The PDK used here is ASAP7 with modified .lib files: the timing, capacitance and power values were changed, while the .lef, .gds and wire RC files are unchanged. All results below are for the modified .lib, and differ from what the original PDK gives.

==> config.mk <==
export PLATFORM = asap7
export DESIGN_NAME = isocm_bram_arbiter_flat
export DESIGN_NICKNAME = d
export VERILOG_FILES = /design/src/rtl/isocm_bram_arbiter_pkg.sv /design/src/rtl/isocm_bram_arbiter_if.sv /design/src/rtl/isocm_rr_arb2.sv /design/src/rtl/isocm_bram_arbiter.sv /design/src/flat_wrapper.sv
export SDC_FILE = /design/constraint.sdc
export NUM_CORES = 1
export LEC_CHECK = 0
export ABC_AREA = 1
export BUFFER_PORTS_ARGS = -buffer_cell BUFx2_ASAP7_75t_R
export CAP_MARGIN = 5
export CELL_PAD_IN_SITES_DETAIL_PLACEMENT = 0
export CELL_PAD_IN_SITES_GLOBAL_PLACEMENT = 1
export CORE_UTILIZATION = 30
export CORNER = TC
export CTS_CLUSTER_SIZE = 25
export DETAILED_ROUTE_END_ITERATION = 8
export GPL_TIMING_DRIVEN = 0
export PLACE_DENSITY_LB_ADDON = 0.1
export SLEW_MARGIN = 20
export SYNTH_ARGS = -nofsm -noshare
export SYNTH_HDL_FRONTEND = slang
export SYNTH_SLANG_ARGS = --single-unit
export TC_NLDM_LIB_FILES = /design/modified/asap7sc7p5t_AO_RVT_TT_nldm_211120.lib /design/modified/asap7sc7p5t_INVBUF_RVT_TT_nldm_220122.lib /design/modified/asap7sc7p5t_OA_RVT_TT_nldm_211120.lib /design/modified/asap7sc7p5t_SIMPLE_RVT_TT_nldm_211120.lib /design/modified/asap7sc7p5t_SEQ_RVT_TT_nldm_220123.lib
==> constraint.sdc <==
# times in ps, capacitances in fF
create_clock -name BRAM_Clk -period 445 [get_ports BRAM_Clk]
set_input_delay 89 -clock BRAM_Clk [delete_from_list [all_inputs] [get_ports BRAM_Clk]]
set_output_delay 89 -clock BRAM_Clk [all_outputs]
set_load 1 [all_outputs]
==> src/rtl/isocm_bram_arbiter_pkg.sv <==
// isocm_bram_arbiter_pkg: shared FSM state encoding plus lane width and word size constants
package isocm_bram_arbiter_pkg;
  typedef enum logic {CLEAR, RUN} state_e;
  localparam int LANE_W = 32;
  localparam int WORD_BYTES = 8;
endpackage

==> src/rtl/isocm_bram_arbiter_if.sv <==
// isocm_bram_arbiter_if: one requester port (Req/WEN/Addr/WrData in, Gnt/RdValid/RdData/Err out), big-endian bit order
interface isocm_bram_arbiter_if #(parameter int DW = 64, parameter int AW = 32, parameter int NW = 2) ();
  logic Req;
  logic [0:NW-1] WEN;
  logic [0:AW-1] Addr;
  logic [0:DW-1] WrData;
  logic Gnt;
  logic RdValid;
  logic [0:DW-1] RdData;
  logic Err;
  modport master (output Req, WEN, Addr, WrData, input Gnt, RdValid, RdData, Err);
  modport slave (input Req, WEN, Addr, WrData, output Gnt, RdValid, RdData, Err);
endinterface

==> src/rtl/isocm_rr_arb2.sv <==
// isocm_rr_arb2: two-way round-robin arbiter (clk, rst, req[1:0] in, gnt[1:0] out); ptr_q=1 favours requester 1
module isocm_rr_arb2 (
  input  logic       clk,
  input  logic       rst,
  input  logic [1:0] req,
  output logic [1:0] gnt
);
  logic ptr_q, ptr_d;
  always_comb begin
    gnt[0] = req[0] & (~req[1] | ~ptr_q);
    gnt[1] = req[1] & (~req[0] | ptr_q);
    ptr_d = gnt[0] ? 1'b1 : gnt[1] ? 1'b0 : ptr_q;
  end
  always_ff @(posedge clk) ptr_q <= rst ? 1'b0 : ptr_d;
endmodule

==> src/rtl/isocm_bram_arbiter.sv <==
// isocm_bram_arbiter: two requester ports (M0/M1) arbitrated onto one BRAM port (BRAM_EN/WEN/Addr/Dout out, BRAM_Din in), optional zero-fill with Busy
module isocm_bram_arbiter
  import isocm_bram_arbiter_pkg::*;
#(
  parameter int C_MEMSIZE     = 'h4000,
  parameter int C_PORT_DWIDTH = 64,
  parameter int C_PORT_AWIDTH = 32,
  parameter int C_NUM_WE      = 2,
  parameter int C_INIT_CLEAR  = 1
) (
  input  logic                     BRAM_Clk,
  input  logic                     BRAM_Rst,
  isocm_bram_arbiter_if.slave      M0,
  isocm_bram_arbiter_if.slave      M1,
  output logic                     Busy,
  output logic                     BRAM_EN,
  output logic [0:C_NUM_WE-1]      BRAM_WEN,
  output logic [0:C_PORT_AWIDTH-1] BRAM_Addr,
  output logic [0:C_PORT_DWIDTH-1] BRAM_Dout,
  input  logic [0:C_PORT_DWIDTH-1] BRAM_Din
);
  localparam int AW = C_PORT_AWIDTH;
  state_e state_q, state_d;
  logic [AW-1:0] clr_addr_q, clr_addr_d, addr_q, addr_d, sel_addr;
  logic [0:C_NUM_WE-1] wen_q, wen_d, sel_wen;
  logic [0:C_PORT_DWIDTH-1] dout_q, dout_d, sel_data;
  logic en_q, en_d, rd1_q, rd1_d, err1_q, err1_d, src1_q, src1_d;
  logic rd2_q, rd2_d, err2_q, err2_d, src2_q, src2_d;
  logic [1:0] req, gnt;
  logic oor, hit, v0, v1;
  assign req = (BRAM_Rst || state_q != RUN) ? 2'b00 : {M1.Req, M0.Req};
  isocm_rr_arb2 u_arb (.clk(BRAM_Clk), .rst(BRAM_Rst), .req(req), .gnt(gnt));
  always_comb begin
    sel_wen = gnt[1] ? M1.WEN : M0.WEN;
    sel_addr = gnt[1] ? M1.Addr : M0.Addr;
    sel_data = gnt[1] ? M1.WrData : M0.WrData;
    oor = sel_addr >= AW'(C_MEMSIZE);
    hit = |gnt & ~oor;
    en_d = hit;
    wen_d = hit ? sel_wen : '0;
    addr_d = hit ? sel_addr & ~AW'(WORD_BYTES - 1) : '0;
    dout_d = hit ? sel_data : '0;
    // out-of-range reads still produce a (zero) response so ordering stays fixed-latency
    rd1_d = |gnt & ~|sel_wen;
    err1_d = |gnt & oor;
    src1_d = gnt[1];
    rd2_d = rd1_q;
    err2_d = err1_q;
    src2_d = src1_q;
    state_d = (state_q == CLEAR && clr_addr_q == AW'(C_MEMSIZE - WORD_BYTES)) ? RUN : state_q;
    clr_addr_d = state_q == CLEAR ? clr_addr_q + AW'(WORD_BYTES) : clr_addr_q;
  end
  always_ff @(posedge BRAM_Clk) begin
    if (BRAM_Rst) begin
      state_q <= (C_INIT_CLEAR != 0) ? CLEAR : RUN;
      clr_addr_q <= '0;
      en_q <= 1'b0;
      wen_q <= '0;
      addr_q <= '0;
      dout_q <= '0;
      rd1_q <= 1'b0;
      err1_q <= 1'b0;
      src1_q <= 1'b0;
      rd2_q <= 1'b0;
      err2_q <= 1'b0;
      src2_q <= 1'b0;
    end else begin
      state_q <= state_d;
      clr_addr_q <= clr_addr_d;
      en_q <= en_d;
      wen_q <= wen_d;
      addr_q <= addr_d;
      dout_q <= dout_d;
      rd1_q <= rd1_d;
      err1_q <= err1_d;
      src1_q <= src1_d;
      rd2_q <= rd2_d;
      err2_q <= err2_d;
      src2_q <= src2_d;
    end
  end
  // the clear sweep drives the BRAM port directly from its counter so word k lands in cycle k
  assign Busy = BRAM_Rst ? (C_INIT_CLEAR != 0) : state_q == CLEAR;
  assign BRAM_EN = BRAM_Rst ? 1'b0 : state_q == CLEAR ? 1'b1 : en_q;
  assign BRAM_WEN = BRAM_Rst ? '0 : state_q == CLEAR ? '1 : wen_q;
  assign BRAM_Addr = BRAM_Rst ? '0 : state_q == CLEAR ? clr_addr_q : addr_q;
  assign BRAM_Dout = (BRAM_Rst || state_q == CLEAR) ? '0 : dout_q;
  assign v0 = ~BRAM_Rst & rd2_q & ~src2_q;
  assign v1 = ~BRAM_Rst & rd2_q & src2_q;
  assign M0.Gnt = gnt[0];
  assign M1.Gnt = gnt[1];
  assign M0.RdValid = v0;
  assign M1.RdValid = v1;
  assign M0.RdData = (v0 & ~err2_q) ? BRAM_Din : '0;
  assign M1.RdData = (v1 & ~err2_q) ? BRAM_Din : '0;
  assign M0.Err = ~BRAM_Rst & err2_q & ~src2_q;
  assign M1.Err = ~BRAM_Rst & err2_q & src2_q;
endmodule

==> src/flat_wrapper.sv <==
// flat-port wrapper written by rule: the top's interface ports become plain ports
module isocm_bram_arbiter_flat import isocm_bram_arbiter_pkg::*;
#(
  parameter int C_MEMSIZE     = 'h4000,
  parameter int C_PORT_DWIDTH = 64,
  parameter int C_PORT_AWIDTH = 32,
  parameter int C_NUM_WE      = 2,
  parameter int C_INIT_CLEAR  = 1
)
  (BRAM_Clk, BRAM_Rst, Busy, BRAM_EN, BRAM_WEN, BRAM_Addr, BRAM_Dout, BRAM_Din, M0_Req, M0_WEN, M0_Addr, M0_WrData, M0_Gnt, M0_RdValid, M0_RdData, M0_Err, M1_Req, M1_WEN, M1_Addr, M1_WrData, M1_Gnt, M1_RdValid, M1_RdData, M1_Err);
  isocm_bram_arbiter_if #(.DW(64), .AW(32), .NW(2)) M0_i ();
  isocm_bram_arbiter_if #(.DW(64), .AW(32), .NW(2)) M1_i ();
  input  logic BRAM_Clk;
  input  logic BRAM_Rst;
  output logic Busy;
  output logic BRAM_EN;
  output logic [0:C_NUM_WE-1] BRAM_WEN;
  output logic [0:C_PORT_AWIDTH-1] BRAM_Addr;
  output logic [0:C_PORT_DWIDTH-1] BRAM_Dout;
  input  logic [0:C_PORT_DWIDTH-1] BRAM_Din;
  input wire logic [$bits(M0_i.Req)-1:0] M0_Req;
  input wire logic [$bits(M0_i.WEN)-1:0] M0_WEN;
  input wire logic [$bits(M0_i.Addr)-1:0] M0_Addr;
  input wire logic [$bits(M0_i.WrData)-1:0] M0_WrData;
  output wire logic [$bits(M0_i.Gnt)-1:0] M0_Gnt;
  output wire logic [$bits(M0_i.RdValid)-1:0] M0_RdValid;
  output wire logic [$bits(M0_i.RdData)-1:0] M0_RdData;
  output wire logic [$bits(M0_i.Err)-1:0] M0_Err;
  input wire logic [$bits(M1_i.Req)-1:0] M1_Req;
  input wire logic [$bits(M1_i.WEN)-1:0] M1_WEN;
  input wire logic [$bits(M1_i.Addr)-1:0] M1_Addr;
  input wire logic [$bits(M1_i.WrData)-1:0] M1_WrData;
  output wire logic [$bits(M1_i.Gnt)-1:0] M1_Gnt;
  output wire logic [$bits(M1_i.RdValid)-1:0] M1_RdValid;
  output wire logic [$bits(M1_i.RdData)-1:0] M1_RdData;
  output wire logic [$bits(M1_i.Err)-1:0] M1_Err;
  assign M0_i.Req = M0_Req;
  assign M0_i.WEN = M0_WEN;
  assign M0_i.Addr = M0_Addr;
  assign M0_i.WrData = M0_WrData;
  assign M0_Gnt = M0_i.Gnt;
  assign M0_RdValid = M0_i.RdValid;
  assign M0_RdData = M0_i.RdData;
  assign M0_Err = M0_i.Err;
  assign M1_i.Req = M1_Req;
  assign M1_i.WEN = M1_WEN;
  assign M1_i.Addr = M1_Addr;
  assign M1_i.WrData = M1_WrData;
  assign M1_Gnt = M1_i.Gnt;
  assign M1_RdValid = M1_i.RdValid;
  assign M1_RdData = M1_i.RdData;
  assign M1_Err = M1_i.Err;
  isocm_bram_arbiter #(.C_MEMSIZE(C_MEMSIZE), .C_PORT_DWIDTH(C_PORT_DWIDTH), .C_PORT_AWIDTH(C_PORT_AWIDTH), .C_NUM_WE(C_NUM_WE), .C_INIT_CLEAR(C_INIT_CLEAR)) u_core (.BRAM_Clk(BRAM_Clk), .BRAM_Rst(BRAM_Rst), .M0(M0_i), .M1(M1_i), .Busy(Busy), .BRAM_EN(BRAM_EN), .BRAM_WEN(BRAM_WEN), .BRAM_Addr(BRAM_Addr), .BRAM_Dout(BRAM_Dout), .BRAM_Din(BRAM_Din));
endmodule
==> asap7_excerpts/config.mk <==
# Some lines of asap7/config.mk
# A value set with ?= is a default, which the design's own settings replace.
export DONT_USE_CELLS          = *x1p*_ASAP7* *xp*_ASAP7*
export DONT_USE_CELLS          += SDF* ICG*
export MIN_ROUTING_LAYER       ?= M2
export MIN_CLK_ROUTING_LAYER   ?= M4
export MAX_ROUTING_LAYER       ?= M7
==> asap7_excerpts/tech.lef <==
# Some lines of asap7/lef/asap7_tech_1x_201209.lef
LAYER M1
  TYPE ROUTING ;
  DIRECTION VERTICAL ;
  PITCH 0.036 ;
  WIDTH 0.018 ;
END M1
LAYER M2
  TYPE ROUTING ;
  DIRECTION HORIZONTAL ;
  WIDTH 0.018 ;
  PITCH 0.045 0.036 ;
END M2
LAYER M3
  TYPE ROUTING ;
  DIRECTION VERTICAL ;
  PITCH 0.036 ;
  WIDTH 0.018 ;
END M3
LAYER M4
  TYPE ROUTING ;
  DIRECTION HORIZONTAL ;
  PITCH 0.048 ;
  WIDTH 0.024 ;
END M4
LAYER M5
  TYPE ROUTING ;
  DIRECTION VERTICAL ;
  PITCH 0.048 ;
  WIDTH 0.024 ;
END M5
LAYER M6
  TYPE ROUTING ;
  DIRECTION HORIZONTAL ;
  PITCH 0.064 ;
  WIDTH 0.032 ;
END M6
LAYER M7
  TYPE ROUTING ;
  DIRECTION VERTICAL ;
  PITCH 0.064 ;
  WIDTH 0.032 ;
  TYPE ROUTING ;
  DIRECTION VERTICAL ;
END M7
# Some lines of asap7/lef/asap7sc7p5t_28_R_1x_220121a.lef
SITE asap7sc7p5t
  CLASS CORE ;
  SIZE 0.054 BY 0.270 ;
END asap7sc7p5t
==> asap7_excerpts/setRC.tcl <==
# Some lines of asap7/setRC.tcl
# Resistance in kohm and capacitance in fF, per um of wire. Final timing uses extracted values instead.
set_layer_rc -layer M2 -resistance 4.62311E-02 -capacitance 1.84542E-01
set_layer_rc -layer M3 -resistance 3.63251E-02 -capacitance 1.53955E-01
set_layer_rc -layer M4 -resistance 2.03083E-02 -capacitance 1.89434E-01
set_layer_rc -layer M5 -resistance 1.93005E-02 -capacitance 1.71593E-01
set_layer_rc -layer M6 -resistance 1.18619E-02 -capacitance 1.76146E-01
set_layer_rc -layer M7 -resistance 1.25311E-02 -capacitance 1.47030E-01
set_wire_rc -signal -resistance 3.23151E-02 -capacitance 1.73323E-01
set_wire_rc -clock -resistance 5.13971E-02 -capacitance 1.44549E-01
==> asap7_excerpts/modified/cells.lib <==
/* modified .lib: these are not the original PDK's values */
/* Excerpt of the modified library that the flow read. It holds, for a selection of cell families,
   the type with the most instances after synthesis of the first run. Some cells of the worst setup
   path after synthesis of the first run are included. Delay tables are given for some arcs of that
   path, cut to the rows and columns near its slews and loads. Where several tables fit an arc's
   edges, the slowest sets its delay; tables that set no delay on this path are left out. The other
   tables are samples, cut to their first index points. Units and nominal conditions, the same in
   each file, are given once. Everything else is left out. */
/* /design/modified/asap7sc7p5t_AO_RVT_TT_nldm_211120.lib (modified) */
library (asap7sc7p5t_AO_RVT_TT_nldm_211120) {
  delay_model : table_lookup;
  capacitive_load_unit (1,ff);
  leakage_power_unit : "1pW";
  time_unit : "1ps";
  voltage_unit : "1V";
  input_threshold_pct_fall : 50;
  input_threshold_pct_rise : 50;
  nom_voltage : 0.7;
  output_threshold_pct_fall : 50;
  output_threshold_pct_rise : 50;
  slew_lower_threshold_pct_fall : 10;
  slew_lower_threshold_pct_rise : 10;
  slew_upper_threshold_pct_fall : 90;
  slew_upper_threshold_pct_rise : 90;
  lu_table_template (delay_template_7x7_x1) {
    variable_1 : input_net_transition;
    variable_2 : total_output_net_capacitance;
  }
  cell (AO21x1_ASAP7_75t_R) {
    area : 0.08748;
    leakage_power () {
      value : 231.746;
    }
    pin (Y) {
      direction : output;
      function : "(A1 * A2) + (B)";
      max_capacitance : 46.08;
      timing () {
        related_pin : "A1";
        timing_sense : positive_unate;
        timing_type : combinational;
        cell_rise (delay_template_7x7_x1) {
          index_1 ("5, 10");
          index_2 ("0.72, 1.44, 2.88");
          values ( \
            "23.5599, 28.1841, 36.5868", \
            "25.1254, 29.7473, 38.1423" \
          );
        }
      }
    }
    pin (A1) {
      direction : input;
      capacitance : 0.517103;
    }
    pin (A2) {
      direction : input;
      capacitance : 0.530119;
    }
    pin (B) {
      direction : input;
      capacitance : 0.530785;
    }
  }
}
/* /design/modified/asap7sc7p5t_INVBUF_RVT_TT_nldm_220122.lib (modified) */
library (asap7sc7p5t_INVBUF_RVT_TT_nldm_211120) {
  lu_table_template (delay_template_7x7_x1) {
    variable_1 : input_net_transition;
    variable_2 : total_output_net_capacitance;
  }
  cell (BUFx2_ASAP7_75t_R) {
    area : 0.0729;
    leakage_power () {
      value : 309.687;
    }
    pin (Y) {
      direction : output;
      function : "A";
      max_capacitance : 92.16;
    }
    pin (A) {
      direction : input;
      capacitance : 0.550307;
    }
  }
  cell (BUFx4f_ASAP7_75t_R) {
    area : 0.11664;
    pin (Y) {
      direction : output;
      function : "A";
      max_capacitance : 184.32;
      timing () {
        related_pin : "A";
        timing_sense : positive_unate;
        timing_type : combinational;
        cell_rise (delay_template_7x7_x1) {
          index_1 ("20, 40, 80");
          index_2 ("2.88, 5.76, 11.52");
          values ( \
            "33.2422, 38.3352, 47.6546", \
            "41.1592, 46.412, 55.8499", \
            "52.0326, 57.3951, 66.8371" \
          );
        }
      }
    }
    pin (A) {
      direction : input;
      capacitance : 1.03432;
    }
  }
  cell (INVx1_ASAP7_75t_R) {
    area : 0.04374;
    leakage_power () {
      value : 72.6455;
    }
    pin (Y) {
      direction : output;
      function : "!A";
      max_capacitance : 46.08;
      timing () {
        related_pin : "A";
        timing_sense : negative_unate;
        timing_type : combinational;
        cell_rise (delay_template_7x7_x1) {
          index_1 ("5, 10, 20");
          index_2 ("0.72, 1.44, 2.88");
          values ( \
            "6.90715, 9.84125, 15.5755", \
            "8.69936, 11.6159, 17.3129", \
            "11.5932, 15.2686, 21.1646" \
          );
        }
      }
    }
    pin (A) {
      direction : input;
      capacitance : 0.756312;
    }
  }
}
/* /design/modified/asap7sc7p5t_OA_RVT_TT_nldm_211120.lib (modified) */
library (asap7sc7p5t_OA_RVT_TT_nldm_211120) {
  lu_table_template (delay_template_7x7_x1) {
    variable_1 : input_net_transition;
    variable_2 : total_output_net_capacitance;
  }
  cell (OAI21x1_ASAP7_75t_R) {
    area : 0.11664;
    leakage_power () {
      value : 312.39;
    }
    pin (Y) {
      direction : output;
      function : "(!A1 * !A2) + (!B)";
      max_capacitance : 46.08;
      timing () {
        related_pin : "B";
        timing_sense : negative_unate;
        timing_type : combinational;
        when : "(!A1 * A2)";
        cell_fall (delay_template_7x7_x1) {
          index_1 ("20, 40");
          index_2 ("0.72, 1.44, 2.88");
          values ( \
            "11.7971, 14.256, 18.4044", \
            "15.1796, 18.4713, 23.8094" \
          );
        }
      }
    }
    pin (A1) {
      direction : input;
      capacitance : 1.50174;
    }
    pin (A2) {
      direction : input;
      capacitance : 1.28587;
    }
    pin (B) {
      direction : input;
      capacitance : 1.68843;
    }
  }
}
/* /design/modified/asap7sc7p5t_SIMPLE_RVT_TT_nldm_211120.lib (modified) */
library (asap7sc7p5t_SIMPLE_RVT_TT_nldm_211120) {
  lu_table_template (delay_template_7x7_x1) {
    variable_1 : input_net_transition;
    variable_2 : total_output_net_capacitance;
  }
  power_lut_template (power_template_7x7_x1) {
    variable_1 : input_transition_time;
    variable_2 : total_output_net_capacitance;
  }
  cell (AND2x2_ASAP7_75t_R) {
    area : 0.08748;
    leakage_power () {
      value : 314.551;
    }
    pin (Y) {
      direction : output;
      function : "(A * B)";
      max_capacitance : 92.16;
      internal_power () {
        related_pin : "B";
        rise_power (power_template_7x7_x1) {
          index_1 ("5, 10");
          index_2 ("1.44, 2.88, 5.76");
          values ( \
            "0.182101, 0.190345, 0.198787", \
            "0.178584, 0.186737, 0.195372" \
          );
        }
      }
    }
    pin (A) {
      direction : input;
      capacitance : 0.45916;
    }
    pin (B) {
      direction : input;
      capacitance : 0.500006;
    }
  }
  cell (AND4x1_ASAP7_75t_R) {
    area : 0.10206;
    pin (Y) {
      direction : output;
      function : "(A * B * C * D)";
      max_capacitance : 46.08;
      timing () {
        related_pin : "A";
        timing_sense : positive_unate;
        timing_type : combinational;
        cell_rise (delay_template_7x7_x1) {
          index_1 ("10, 20, 40");
          index_2 ("0.72, 1.44");
          values ( \
            "30.3032, 34.8935", \
            "33.1865, 37.733", \
            "38.8801, 43.4957" \
          );
        }
      }
    }
    pin (A) {
      direction : input;
      capacitance : 0.564889;
    }
    pin (B) {
      direction : input;
      capacitance : 0.524895;
    }
    pin (C) {
      direction : input;
      capacitance : 0.521839;
    }
    pin (D) {
      direction : input;
      capacitance : 0.53939;
    }
  }
  cell (NAND2x1_ASAP7_75t_R) {
    area : 0.08748;
    leakage_power () {
      value : 149.626;
    }
    pin (Y) {
      direction : output;
      function : "(!A) + (!B)";
      max_capacitance : 46.08;
      timing () {
        related_pin : "B";
        timing_sense : negative_unate;
        timing_type : combinational;
        cell_rise (delay_template_7x7_x1) {
          index_1 ("10, 20");
          index_2 ("0.72, 1.44, 2.88, 5.76");
          values ( \
            "12.4993, 16.1974, 23.422, 37.6284", \
            "16.3693, 20.6393, 27.8613, 42.005" \
          );
        }
      }
    }
    pin (A) {
      direction : input;
      capacitance : 1.01989;
    }
    pin (B) {
      direction : input;
      capacitance : 1.02004;
    }
  }
  cell (NOR2x1_ASAP7_75t_R) {
    area : 0.08748;
    leakage_power () {
      value : 124.735;
    }
    pin (Y) {
      direction : output;
      function : "(!A * !B)";
      max_capacitance : 46.08;
      internal_power () {
        related_pin : "B";
        rise_power (power_template_7x7_x1) {
          index_1 ("5, 10, 20");
          index_2 ("0.72, 1.44");
          values ( \
            "0.239485, 0.244179", \
            "0.231893, 0.239114", \
            "0.226679, 0.230527" \
          );
        }
      }
    }
    pin (A) {
      direction : input;
      capacitance : 1.29175;
    }
    pin (B) {
      direction : input;
      capacitance : 1.31216;
    }
  }
  cell (NOR2x2_ASAP7_75t_R) {
    area : 0.1458;
    pin (Y) {
      direction : output;
      function : "(!A * !B)";
      max_capacitance : 92.16;
      timing () {
        related_pin : "B";
        timing_sense : negative_unate;
        timing_type : combinational;
        cell_fall (delay_template_7x7_x1) {
          index_1 ("20, 40, 80");
          index_2 ("5.76, 11.52");
          values ( \
            "20.2168, 29.7325", \
            "26.6062, 36.9736", \
            "35.6366, 49.3762" \
          );
        }
      }
    }
    pin (A) {
      direction : input;
      capacitance : 2.49072;
    }
    pin (B) {
      direction : input;
      capacitance : 2.64557;
    }
  }
  cell (OR3x1_ASAP7_75t_R) {
    area : 0.08748;
    leakage_power () {
      value : 233.136;
    }
    pin (Y) {
      direction : output;
      function : "(A) + (B) + (C)";
      max_capacitance : 46.08;
      timing () {
        related_pin : "A";
        timing_sense : positive_unate;
        timing_type : combinational;
        cell_rise (delay_template_7x7_x1) {
          index_1 ("5, 10");
          index_2 ("0.72, 1.44, 2.88");
          values ( \
            "18.3605, 22.5837, 30.6094", \
            "20.673, 24.8882, 32.9265" \
          );
        }
      }
    }
    pin (A) {
      direction : input;
      capacitance : 0.792622;
    }
    pin (B) {
      direction : input;
      capacitance : 0.741103;
    }
    pin (C) {
      direction : input;
      capacitance : 0.741486;
    }
  }
  cell (TIELOx1_ASAP7_75t_R) {
    area : 0.04374;
    leakage_power () {
      value : 1.98671;
    }
    pin (L) {
      direction : output;
      function : "0";
    }
  }
}
/* /design/modified/asap7sc7p5t_SEQ_RVT_TT_nldm_220123.lib (modified) */
library (asap7sc7p5t_SEQ_RVT_TT_nldm_220123) {
  lu_table_template (delay_template_7x7) {
    variable_1 : input_net_transition;
    variable_2 : total_output_net_capacitance;
  }
  power_lut_template (passive_power_template_7x1) {
    variable_1 : input_transition_time;
  }
  cell (DFFHQNx1_ASAP7_75t_R) {
    area : 0.2916;
    leakage_power () {
      value : 406.634;
    }
    pin (QN) {
      direction : output;
      function : "IQN";
      max_capacitance : 46.08;
      timing () {
        related_pin : "CLK";
        timing_sense : non_unate;
        timing_type : rising_edge;
        cell_rise (delay_template_7x7) {
          index_1 ("5, 10, 20");
          index_2 ("0.72, 1.44, 2.88");
          values ( \
            "69.3907, 76.6026, 88.3485", \
            "71.9447, 79.1648, 90.9131", \
            "76.767, 83.9891, 95.7362" \
          );
        }
      }
    }
    pin (CLK) {
      direction : input;
      capacitance : 0.607662;
      internal_power () {
        when : "(!D * !QN)";
        fall_power (passive_power_template_7x1) {
          index_1 ("5, 10, 20");
          values ( \
            "0.619744, 0.616037, 0.609666" \
          );
        }
      }
    }
    pin (D) {
      direction : input;
      capacitance : 0.715292;
    }
    ff (IQN,IQNN) {
      clocked_on : "CLK";
      next_state : "!D";
    }
  }
}
The following results are with the modified .lib, not the original.
## The excerpt's cells in the synthesized netlist of the first run

Instances and area:

| library cell | number | total area (µm²) |
|---|---|---|
| AND2x2 | 222 | 19.421 |
| DFFHQNx1 | 133 | 38.783 |
| NOR2x1 | 101 | 8.835 |
| AO21x1 | 97 | 8.486 |
| AND4x1 | 85 | 8.675 |
| INVx1 | 77 | 3.368 |
| BUFx2 | 75 | 5.468 |
| NAND2x1 | 33 | 2.887 |
| OAI21x1 | 25 | 2.916 |
| OR3x1 | 19 | 1.662 |
| NOR2x2 | 4 | 0.583 |
| BUFx4f | 1 | 0.117 |
| TIELOx1 | 1 | 0.044 |
| types not in the excerpt (18) | 113 | 12.626 |
| total | 986 | 113.870 |

## Slew, load and delay along the worst setup path after synthesis of the first run

Ideal clock, no wire load.

| launch | value |
|---|---|
| kind | input to register |
| input arrival | 89.0 ps |

Arcs:

| library cell | timing arc | edge in and out | slew at the input (ps) | load (fF) | arc delay (ps) |
|---|---|---|---|---|---|
| BUFx6f | A to Y | rise to rise | 0.0 | 6.92 | 25.2 |
| NOR2x2 | B to Y | rise to fall | 22.4 | 7.46 | 23.8 |
| NAND2x2 | B to Y | fall to rise | 32.5 | 5.24 | 32.1 |
| NOR2x2 | B to Y | rise to fall | 38.7 | 11.18 | 35.9 |
| BUFx12f | A to Y | fall to fall | 46.1 | 9.97 | 47.5 |
| NAND2x1 | B to Y | fall to rise | 19.5 | 1.69 | 21.6 |
| OAI21x1 | B to Y | rise to fall | 26.3 | 1.31 | 15.1 |
| NOR2x1 | B to Y | fall to rise | 16.8 | 1.02 | 13.0 |
| NAND2x1 | A to Y | rise to fall | 15.8 | 2.49 | 18.9 |
| NOR2x2 | A to Y | fall to rise | 24.3 | 4.54 | 21.0 |
| BUFx6f | A to Y | rise to rise | 27.8 | 6.56 | 38.3 |
| BUFx4f | A to Y | rise to rise | 22.3 | 5.63 | 39.0 |
| AND4x1 | A to Y | rise to rise | 25.8 | 0.72 | 34.8 |

| end of the path | value |
|---|---|
| arrival | 455.2 ps |
| data required time | 413.8 ps |
| setup slack | -41.4 ps |

The following results are with the modified .lib, not the original.
==> metrics.yaml, run 1 <==
outcome: "complete, but fails checks"
violations: "setup timing"
worstPathArrival_ps: 665
avgRoutedWirePerCell_um: 2.280
area_growth_pct: 63.20
wirelength_um: 4131
gp_congestion: 0.5672
cts.sinks: 133
die_y_um: 21.48
drive_gt1_share_pct: 62.22
ys_seq_area_share_pct: 34.06
worst_slew_pin_slew_ps: 120.2
first_global_vias: 10920
synthFlopType: "DFFHQNx1"
r2r_start: "u_core.state_q$_SDFFE_PP0P_"
maxCapViolations: 0
dieWidth_um: 21.48
clk_latency_ps: 143
ys_types: 31
hold_viol: 0
core_um2: 372.7
fmax_ghz: 1.837
cp-end-kind: "register"
placed_cell_area_um2: 154.5
pwr-share-seq_pct: 39.8
cts_inserted_buffers: 17
grt_usage_pct: 10.38
ant_nets: 0
min_period_ps: 544.5
ys.warnings.count: 1
finClkSkew_ps: 9.233
vias: 11130
stdcell_area_um2: 185.8
ys_top_cells_by_area: "DFFHQNx1, AND2x2, NOR2x1"
rsz0062_at_grt: "yes"
holdCritPathClass: "in -> reg"
criticalPathCategory: "reg -> reg"
drc: 0
grt_start_max_net_pins: 17
cts_root_buffer: "BUFx4"
cts_tree: "done"
synth_area_um2: 113.9
yosysTopAreaCell: "DFFHQNx1"
clock_path_buffers: 2
reg2reg_depth: 15
min_from: "M1_WrData[59]"
hpwlAfterDp_um: 3273
dieArea_um2: 461.5
drv_slew: 0
clk_pin_slew_ps: 32
io_pins: 498
power.density_nw_per_um2: 5162
drtPass1Iterations: 4
synth_seq_cells: 133
post-route-period-util_pct: 122.4
max_slew_margin_pct: 62.43
setup_viol: 310
async_reset_ff_share_pct: 0
num_rows: 71
worstHoldPathCells: 4
clockPowerShare_pct: 49.0
p_int_uw: 721.8
num-nets-final: 1921
fin_tns_setup_ps: -24005
viasPerCell: 6.141
htreeDepth: 4
avgSynthCellArea_um2: 0.1155
grt_first_pass_wirelength_um: 5940
swShare_pct: 24.71
hold-path-endpoint: "u_core.dout_q[4]$_SDFF_PP0_"
netlist.area_leader.share_pct: 34.06
gr-total-overflow: 0
r2r_slack_ps: -99
synthCells: 986
start_util_pct: 30.56
drt_iter0_drc: 116
combinationalPowerShare_pct: 11.1
port_buffers: 487
setup_ws_ps: -99.47
power_leakage_nw: 482.8
final_common_cell: "BUFx2"
p_sw_uw: 237.0
crit_path_start_kind: "register"
crit_required_ps: 566
r2r-end: "u_core.dout_q[9]$_SDFF_PP0_"
layout_common_cells: "BUFx2, AND2x2, DFFHQNx1, AO21x1, AND4x1"
path_max_fanout: 8
peakVddDrop_v: 0.002493
num_antenna_cells: 0
## how the worst max path moves through the flow
stage / startpoint / to / slack [ps]
2_1_floorplan: BRAM_Rst / u_core.dout_q[27]$_SDFF_PP0_ / -41
3_3_place_gp: BRAM_Rst / u_core.dout_q[28]$_SDFF_PP0_ / -95
3_5_place_dp: BRAM_Rst / u_core.dout_q[28]$_SDFF_PP0_ / -100
4_1_cts: u_core.state_q$_SDFFE_PP0P_ / BRAM_Addr[14] / -101
5_1_grt: u_core.state_q$_SDFFE_PP0P_ / u_core.dout_q[7]$_SDFF_PP0_ / -120
6_report: u_core.state_q$_SDFFE_PP0P_ / u_core.dout_q[9]$_SDFF_PP0_ / -99
## power groups by stage
stage	sequential (mW)	combinational, mW	clock (mW)
after floorplan	0.399	0.0323	0
after global placement	0.399	0.0868	0
after detailed placement	0.399	0.0873	0
after CTS	0.382	0.103	0.474
after global routing	0.382	0.111	0.487
final	0.382	0.107	0.470
## routing by layer
layer	vias up	wire length, um	track usage (%)
M7	-	0	0
M6	0	0	0
M5	0	238	3.888
M4	242	532	6.076
M3	726	1960	21.30
M2	5593	1400	19.55
M1	4566	-	-
## layout make-up
type                    instances  area, um^2
tie cells                      21      0.9185
repair buffers                631       52.39
clock inverters                13       2.158
inverters                      77       3.470
clock buffers                  19       3.951
fillers                      2078       186.8
plain buffers                  83       11.75
well taps                     142       4.141
multi-input cells             693       68.28
flip-flops and latches        133       38.78
## worst max-delay path: stages, from the launching register on
cell	delay (ps)
DFFHQNx1	86
BUFx6f	42
NOR2x2	27
NAND2x2	34
NOR2x2	24
BUFx12f	41
BUFx12f	37
NAND2x2	18
OAI21x1	14
NOR2x1	14
NAND2x1	20
NOR2x2	30
BUFx3	42
BUFx6f	26
BUFx6f	26
AND4x1	32
## logic make-up (layout without fill, tap and decap cells)
family | after synthesis | after routing | share of synthesized area, %
buffers and inverters | 162 | 823 | 9.014
other | 1 | 21 | 0.03841
AND/OR/NAND/NOR | 513 | 516 | 41.10
AO/OA/AOI/OAI | 177 | 177 | 15.79
flip-flops | 133 | 133 | 34.06
## cells in the mapped netlist (2+ instances only)
library cell and instances:
OR2x2 2, AND5x1 3, AOI211x1 2, NOR2x2 4, OR3x1 19, AND3x1 38
AOI221x1 2, BUFx3 2, NAND2x1 33, NOR2x1 101, BUFx6f 6, AO21x1 97
AOI21x1 20, AOI22x1 2, OA21x2 22, OA211x2 5, AND4x1 85, DFFHQNx1 133
OAI21x1 25, INVx1 77, AND2x2 222, BUFx2 75, NOR3x1 3
## per-stage QoR
step / cells / util [%] / setup WS [ps] / power (mW) / hold slack (ps)
after floorplan: 1006 / - / -41.20 / 0.4309 / 72.97
after global placement: 1635 / 41.47 / -95.06 / 0.4856 / 74.77
after detailed placement: 1635 / 41.47 / -99.59 / 0.4861 / 73.65
after CTS: 1771 / 47.59 / -100.7 / 0.9596 / 0.2352
after global routing: 1812 / 49.87 / -119.8 / 0.9800 / 0.04341
final: 1812 / 49.87 / -99.47 / 0.9593 / 4.220
## registers in the layout (all words and copies together), names as in the netlist
register and count:
u_core.addr_q 29, u_core.clr_addr_q 29, u_core.dout_q 64, u_core.en_q 1
u_core.err1_q 1, u_core.err2_q 1, u_core.rd1_q 1, u_core.rd2_q 1
u_core.src1_q 1, u_core.src2_q 1, u_core.state_q 1, u_core.u_arb.ptr_q 1
u_core.wen_q 2
## repair_timing
| item | 4_1_cts | 5_1_grt |
|---|---|---|
| pin swaps | 14 | 15 |
| setup buffers | 16 | 16 |
| hold endpoints to repair | 78 | 12 |
| hold buffers | 79 | 12 |
| gates cloned | 11 | 13 |
| resized for setup | 225 | 106 |
| endpoints found under the setup margin | 308 | 311 |
No activity file was read; power rests on OpenSTA's default activity.
==> inputs of run 2 (changes only) <==
--- a/config.mk
+++ b/config.mk
@@ -10,7 +10,7 @@
 export CAP_MARGIN = 5
 export CELL_PAD_IN_SITES_DETAIL_PLACEMENT = 0
 export CELL_PAD_IN_SITES_GLOBAL_PLACEMENT = 1
-export CORE_UTILIZATION = 30
+export CORE_UTILIZATION = 31
 export CORNER = TC
 export CTS_CLUSTER_SIZE = 25
 export DETAILED_ROUTE_END_ITERATION = 8
@@ -19,5 +19,7 @@
 export SLEW_MARGIN = 20
 export SYNTH_ARGS = -nofsm -noshare
 export SYNTH_HDL_FRONTEND = slang
+export SYNTH_HIERARCHICAL = 1
+export SYNTH_MINIMUM_KEEP_SIZE = 0
 export SYNTH_SLANG_ARGS = --single-unit
 export TC_NLDM_LIB_FILES = /design/modified/asap7sc7p5t_AO_RVT_TT_nldm_211120.lib /design/modified/asap7sc7p5t_INVBUF_RVT_TT_nldm_220122.lib /design/modified/asap7sc7p5t_OA_RVT_TT_nldm_211120.lib /design/modified/asap7sc7p5t_SIMPLE_RVT_TT_nldm_211120.lib /design/modified/asap7sc7p5t_SEQ_RVT_TT_nldm_220123.lib
==> constraint.sdc (replaced) <==
# times in ps, capacitances in fF
create_clock -name BRAM_Clk -period 455 [get_ports BRAM_Clk]
set_input_delay 91 -clock BRAM_Clk [delete_from_list [all_inputs] [get_ports BRAM_Clk]]
set_output_delay 91 -clock BRAM_Clk [all_outputs]
set_load 1 [all_outputs]
The following results are with the modified .lib, not the original.
==> run 2 against run 1 <==
Against the previous run:
- the flow still finishes with violations (setup timing)
- core utilization increased by 0.32 points
- sequential cell count unchanged
- final area fell by 0.20%
- synthesized cell count down 0.30%
- non-clock buffer count up 6
- combinational power is 4% lower
- clock power increased by 4%
- wire length increased by 2.9%
- worst setup slack got worse by 15 ps
- first-iteration DRC count decreased by 4.3%
- critical path type unchanged
- highest routed layer unchanged
==> metrics.yaml, run 2 <==
fmax_ghz: 1.757
die_y_um: 21.33
cp_common_cell: "BUFx12f"
max_slew_margin_pct: 61.40
crit_required_ps: 576
cp_top_family: "buffers and inverters"
ys_types: 31
swShare_pct: 23.96
grt_usage_pct: 10.66
pwr-share-seq_pct: 38.7
synth_comb_area_leader: "simple AND/OR/NAND/NOR gates"
dpl_worst_slack_ps: -179.7
synthCells: 983
cp_cell_sequence: "BUFx6f -> NOR2x2 -> AND2x4 -> INVx4 -> AOI21x1 -> BUFx12 -> INVx8 -> BUFx12f -> NAND2x2 -> AND4x1 -> AND4x2 -> BUFx12f -> BUFx12f -> AND4x2"
vias: 11070
htreeDepth: 4
stdcell_area_um2: 185.5
setup_viol: 311
gp_congestion: 0.6021
path_max_fanout: 7
clockPowerShare_pct: 50.7
ys_seq_area_share_pct: 33.50
clock_path_buffers: 2
r2r_slack_ps: -114
setup_ws_ps: -114.1
yosys.area_share.simple_pct: 42.51
grt_first_pass_wirelength_um: 5975
maxCapViolations: 0
cts_inserted_buffers: 17
yosysTopAreaCell: "DFFHQNx1"
drc: 0
placed_cell_area_um2: 157.3
min_period_ps: 569.1
num_rows: 71
largest_reg_flops: 64
top_register: "u_core/dout_q"
cts_root_buffer: "BUFx4"
cp-end-kind: "register"
cts.sinks: 133
gr-total-overflow: 0
drtPass1Iterations: 4
criticalPathCategory: "reg -> reg"
avgSynthCellArea_um2: 0.1178
reg_top3: "u_core/dout_q x64, u_core/addr_q x29, u_core/clr_addr_q x29"
clk_latency_ps: 143
drt_iter0_drc: 111
synth_area_um2: 115.8
rsz0062_at_grt: "yes"
synth_seq_cells: 133
finClkSkew_ps: 10.77
hpwlAfterDp_um: 3404
crit_path_start_kind: "register"
dieArea_um2: 454.8
area_growth_pct: 60.19
avgRoutedWirePerCell_um: 2.353
async_reset_ff_share_pct: 0
ys_top_cells_by_area: "DFFHQNx1, AND2x2, NOR2x1"
cts_tree: "done"
viasPerCell: 6.128
synthMostInstantiatedCell: "AND2x2"
combinationalPowerShare_pct: 10.6
grt_start_max_net_pins: 17
synthFlopType: "DFFHQNx1"
power_leakage_nw: 476.9
wirelength_um: 4251
final_common_cell: "BUFx2"
synth_common_cells: "AND2x2, DFFHQNx1, NOR2x1"
dieWidth_um: 21.33
netlist.area_leader.share_pct: 33.50
num_antenna_cells: 0
hold_viol: 0
drive_gt1_share_pct: 62.70
holdCritPathClass: "in -> reg"
io_pins: 498
slowest_stage: "DFFHQNx1"
core_um2: 369.6
synth_xor_area_share_pct: 0
layout_common_cells: "BUFx2, AND2x2, DFFHQNx1, NOR2x1"
first_global_vias: 10730
critPathMaxStageDelay_ps: 84
ant_nets: 0
port_buffers: 488
clk_pin_slew_ps: 30
crit_buf_inv: 7
drv_slew: 0
worstPathArrival_ps: 690
outcome: "complete, but fails checks"
synth_adder_area_share_pct: 0
post-route-period-util_pct: 125.1
total_power_uw: 965.1
peakVddDrop_v: 0.003545
power.density_nw_per_um2: 5204
worst_slew_pin_slew_ps: 123.5
ys.warnings.count: 34
synth_compound_area_share_pct: 14.56
hold_slack_ps: 4.943
p_int_uw: 733.4
num-nets-final: 1916
start_util_pct: 31.33
violations: "setup timing"
finish.utilization_pct: 50.19
p_sw_uw: 231.2
run 2: cell families (layout without fill, tap and decap cells):
family / after synthesis / after routing
flip-flops: 133 / 133
AO/OA/AOI/OAI: 168 / 168
AND/OR/NAND/NOR: 531 / 534
other: 1 / 21
buffers and inverters: 150 / 809
run 2: layer usage:
layer / GRT usage, % / wire [um] / vias to the layer above
M1: - / - / 4557
M2: 20.57 / 1482 / 5446
M3: 19.70 / 1866 / 742
M4: 7.419 / 577 / 328
M5: 5.151 / 325 / 0
M6: 0 / 0 / 0
M7: 0 / 0 / -
run 2: area by class of cell:
| class | instances | area, um^2 |
|---|---|---|
| well taps | 142 | 4.141 |
| tie cells | 21 | 0.9185 |
| fillers | 2098 | 184.1 |
| plain buffers | 91 | 12.35 |
| inverters | 57 | 2.872 |
| multi-input cells | 702 | 68.74 |
| clock inverters | 12 | 2.318 |
| flip-flops and latches | 133 | 38.80 |
| clock buffers | 20 | 4.389 |
| repair buffers | 629 | 50.94 |
run 2: power by group through the flow:
stage,Sequential [mW],Clock (mW),Combinational (mW)
final,0.373,0.489,0.103
after global routing,0.373,0.506,0.106
after CTS,0.373,0.494,0.0995
after detailed placement,0.390,0,0.0846
after global placement,0.390,0,0.0840
after floorplan,0.389,0,0.0304
run 2: path summary, 6_finish.rpt:
kind,from,endpoint,cells past startpoint
hold / removal,M1_WEN[1],u_core/rd1_q$_SDFF_PP0_,4
hold reg to reg,u_core/rd1_q$_SDFF_PP0_,u_core/rd2_q$_SDFF_PP0_,1
setup / recovery,u_core/state_q$_SDFFE_PP0P_,u_core/addr_q[3]$_SDFF_PP0_,14
setup reg to reg,u_core/state_q$_SDFFE_PP0P_,u_core/addr_q[3]$_SDFF_PP0_,14
run 2: worst register-to-register path, delay by kind of cell, from the launching register on:
kind | cells | stage delay [ps]
simple gates | 6 | 203
flops | 1 | 84
compound gates | 1 | 23
buf+inv | 7 | 240
run 2: repair_timing:
item                       4_1_cts  5_1_grt
resized for setup              125      145
hold buffers                    77        8
hold endpoints to repair        77        7
pin swaps                        7       17
setup buffers                   25       16
setup endpoints to repair      309      309
gates cloned                     8       10
run 2: through the flow:
step                      TNS (ps)  instances
after floorplan              -6205       1003
after global placement      -20803       1633
after detailed placement    -20692       1633
after CTS                   -30613       1775
after global routing        -32899       1807
final                       -26855       1807
==> inputs of run 3 (changes only) <==
--- a/config.mk
+++ b/config.mk
@@ -15,7 +15,9 @@
 export CTS_CLUSTER_SIZE = 25
 export DETAILED_ROUTE_END_ITERATION = 8
 export GPL_TIMING_DRIVEN = 0
+export HOLD_SLACK_MARGIN = 5.0
 export PLACE_DENSITY_LB_ADDON = 0.1
+export SETUP_SLACK_MARGIN = 5.0
 export SLEW_MARGIN = 20
 export SYNTH_ARGS = -nofsm -noshare
 export SYNTH_HDL_FRONTEND = slang
The following results are with the modified .lib, not the original.
==> run 3 against run 2 <==
Against the previous run:
- the flow still finishes with violations (setup timing)
- combinational power up 9%
- worst setup slack worse by 1.3 ps
- sequential power about the same
- count of clock-buffer cells in the layout unchanged
- die area unchanged
- wire length up 1.4%
- core utilization up 0.96 points
- critical path type unchanged
- largest cell class unchanged
- highest routed layer unchanged
==> metrics.yaml, run 3 (synthesized netlist as in run 2, its figures left out) <==
outcome: "complete, but fails checks"
violations: "setup timing"
top_register: "u_core/dout_q"
hpwlAfterDp_um: 3404
grt_start_max_net_pins: 17
drc: 0
dpl_worst_slack_ps: -179.7
wl_m4_um: 582
placed_cell_area_um2: 157.3
dieArea_um2: 454.8
ant_nets: 0
htreeDepth: 4
total_power_uw: 974.5
clk_latency_ps: 143
slowest_stage: "DFFHQNx1"
rsz0062_at_grt: "yes"
top_layer_used: "M5"
layout_common_cells: "BUFx2, AND2x2, DFFHQNx1, NOR2x1, BUFx3"
nFillCells: 2083
max_slew_margin_pct: 61.22
setup_viol: 311
num_rows: 71
avgRoutedWirePerCell_um: 2.319
crit_required_ps: 576
maxCapViolations: 0
reg_top3: "u_core/dout_q x64, u_core/addr_q x29, u_core/clr_addr_q x29"
m3WireLength_um: 1923
drive_gt1_share_pct: 63.81
wirelength_um: 4309
final_common_cell: "BUFx2"
final_cells: 1858
drtPass1Iterations: 5
clk_pin_slew_ps: 30
criticalPathCategory: "reg -> reg"
core_um2: 369.6
hold_viol: 0
area_growth_pct: 63.25
cp-end-kind: "register"
largest_reg_flops: 64
num_antenna_cells: 0
gr-total-overflow: 0
cts_tree: "done"
path_max_fanout: 7
finClkSkew_ps: 10.78
finish.utilization_pct: 51.15
die_y_um: 21.33
cp_common_cell: "BUFx12f"
power.density_nw_per_um2: 5156
vias: 11400
placed_cells: 1633
setup_ws_ps: -115.4
power_leakage_nw: 483.6
port_buffers: 488
post-route-period-util_pct: 125.4
multi_input_area_um2: 68.69
worst_slew_pin_slew_ps: 124.1
first_global_vias: 10840
worstHoldPathCells: 4
holdCritPathClass: "in -> reg"
cts_root_buffer: "BUFx4"
worstPathArrival_ps: 692
peakVddDrop_v: 0.003541
wl_m2_um: 1489
grt_usage_pct: 10.72
start_util_pct: 31.33
fmax_ghz: 1.753
drt_iter0_drc: 139
cts_inserted_buffers: 17
critPathMaxStageDelay_ps: 84
reg2reg_depth: 14
io_pins: 498
gp_congestion: 0.6021
grt_first_pass_wirelength_um: 6011
register_area_um2: 38.80
stdcell_area_um2: 189.0
crit_path_start_kind: "register"
num-nets-final: 1967
drv_slew: 0
min_period_ps: 570.4
clock_path_buffers: 2
cts.sinks: 133
viasPerCell: 6.134
cp_cell_sequence: "BUFx6f -> NOR2x2 -> AND2x4 -> INVx4 -> AOI21x1 -> BUFx12 -> INVx8 -> BUFx12f -> NAND2x2 -> AND4x1 -> AND4x2 -> BUFx12f -> BUFx12f -> AND4x2"
dieWidth_um: 21.33
run 3: cell count changes in the layout (fill, tap and decap cells not counted):
cell    delta
AND2x2     +1
BUFx2     +51
AND2x4     -1
BUFx6f     -2
BUFx3      +2
run 3: per-layer routing:
layer	GRT usage (%)	vias up
M3	19.97	772
M2	20.61	5636
M1	-	4659
M7	0	-
M6	0	0
M4	7.394	330
M5	5.079	0
run 3: final cells by class:
type	instances	area share (%)
Sequential cell	133	20.53
Multi-Input combinational cell	702	36.34
Timing Repair Buffer	680	28.86
Tie cell	21	0.4860
Tap cell	142	2.191
Clock inverter	12	1.226
Buffer	91	6.534
Inverter	57	1.520
Clock buffer	20	2.322
run 3: path summary, 6_finish.rpt:
path,start,end,slack [ps]
max,u_core/state_q$_SDFFE_PP0P_,u_core/addr_q[3]$_SDFF_PP0_,-115
min,M1_WrData[14],u_core/dout_q[49]$_SDFF_PP0_,12
max reg2reg,u_core/state_q$_SDFFE_PP0P_,u_core/addr_q[3]$_SDFF_PP0_,-115
min reg2reg,u_core/rd1_q$_SDFF_PP0_,u_core/rd2_q$_SDFF_PP0_,69
run 3: timing repair:
item                                   in CTS  in global routing
resized for setup                         125                142
hold buffers                               96                 40
setup buffers                              25                 16
pin swaps                                   7                 17
setup endpoints to repair                 309                310
gates cloned                                8                 10
endpoints found under the hold margin      78                 40
run 3: report_power, final:
part	switching [mW]	leakage [nW]	total (mW)	internal, mW
combinational	0.0333	414	0.112	0.0782
clock	0.198	17.4	0.489	0.291
sequential	0.00161	51.9	0.373	0.372
total	0.233	484	0.974	0.741
run 3: critical path, delay by kind of cell (launching register included):
family	cells	cell delay [ps]
simple gates	6	198
buf+inv	7	234
compound gates	1	23
flops	1	84
run 3: metrics by stage:
stage | hold WS, ps | TNS (ps)
2_1_floorplan | 72.97 | -6205
3_3_place_gp | 73.58 | -20803
3_5_place_dp | 73.54 | -20692
4_1_cts | 5.045 | -30613
5_1_grt | 5.364 | -32875
6_report | 12.10 | -26839
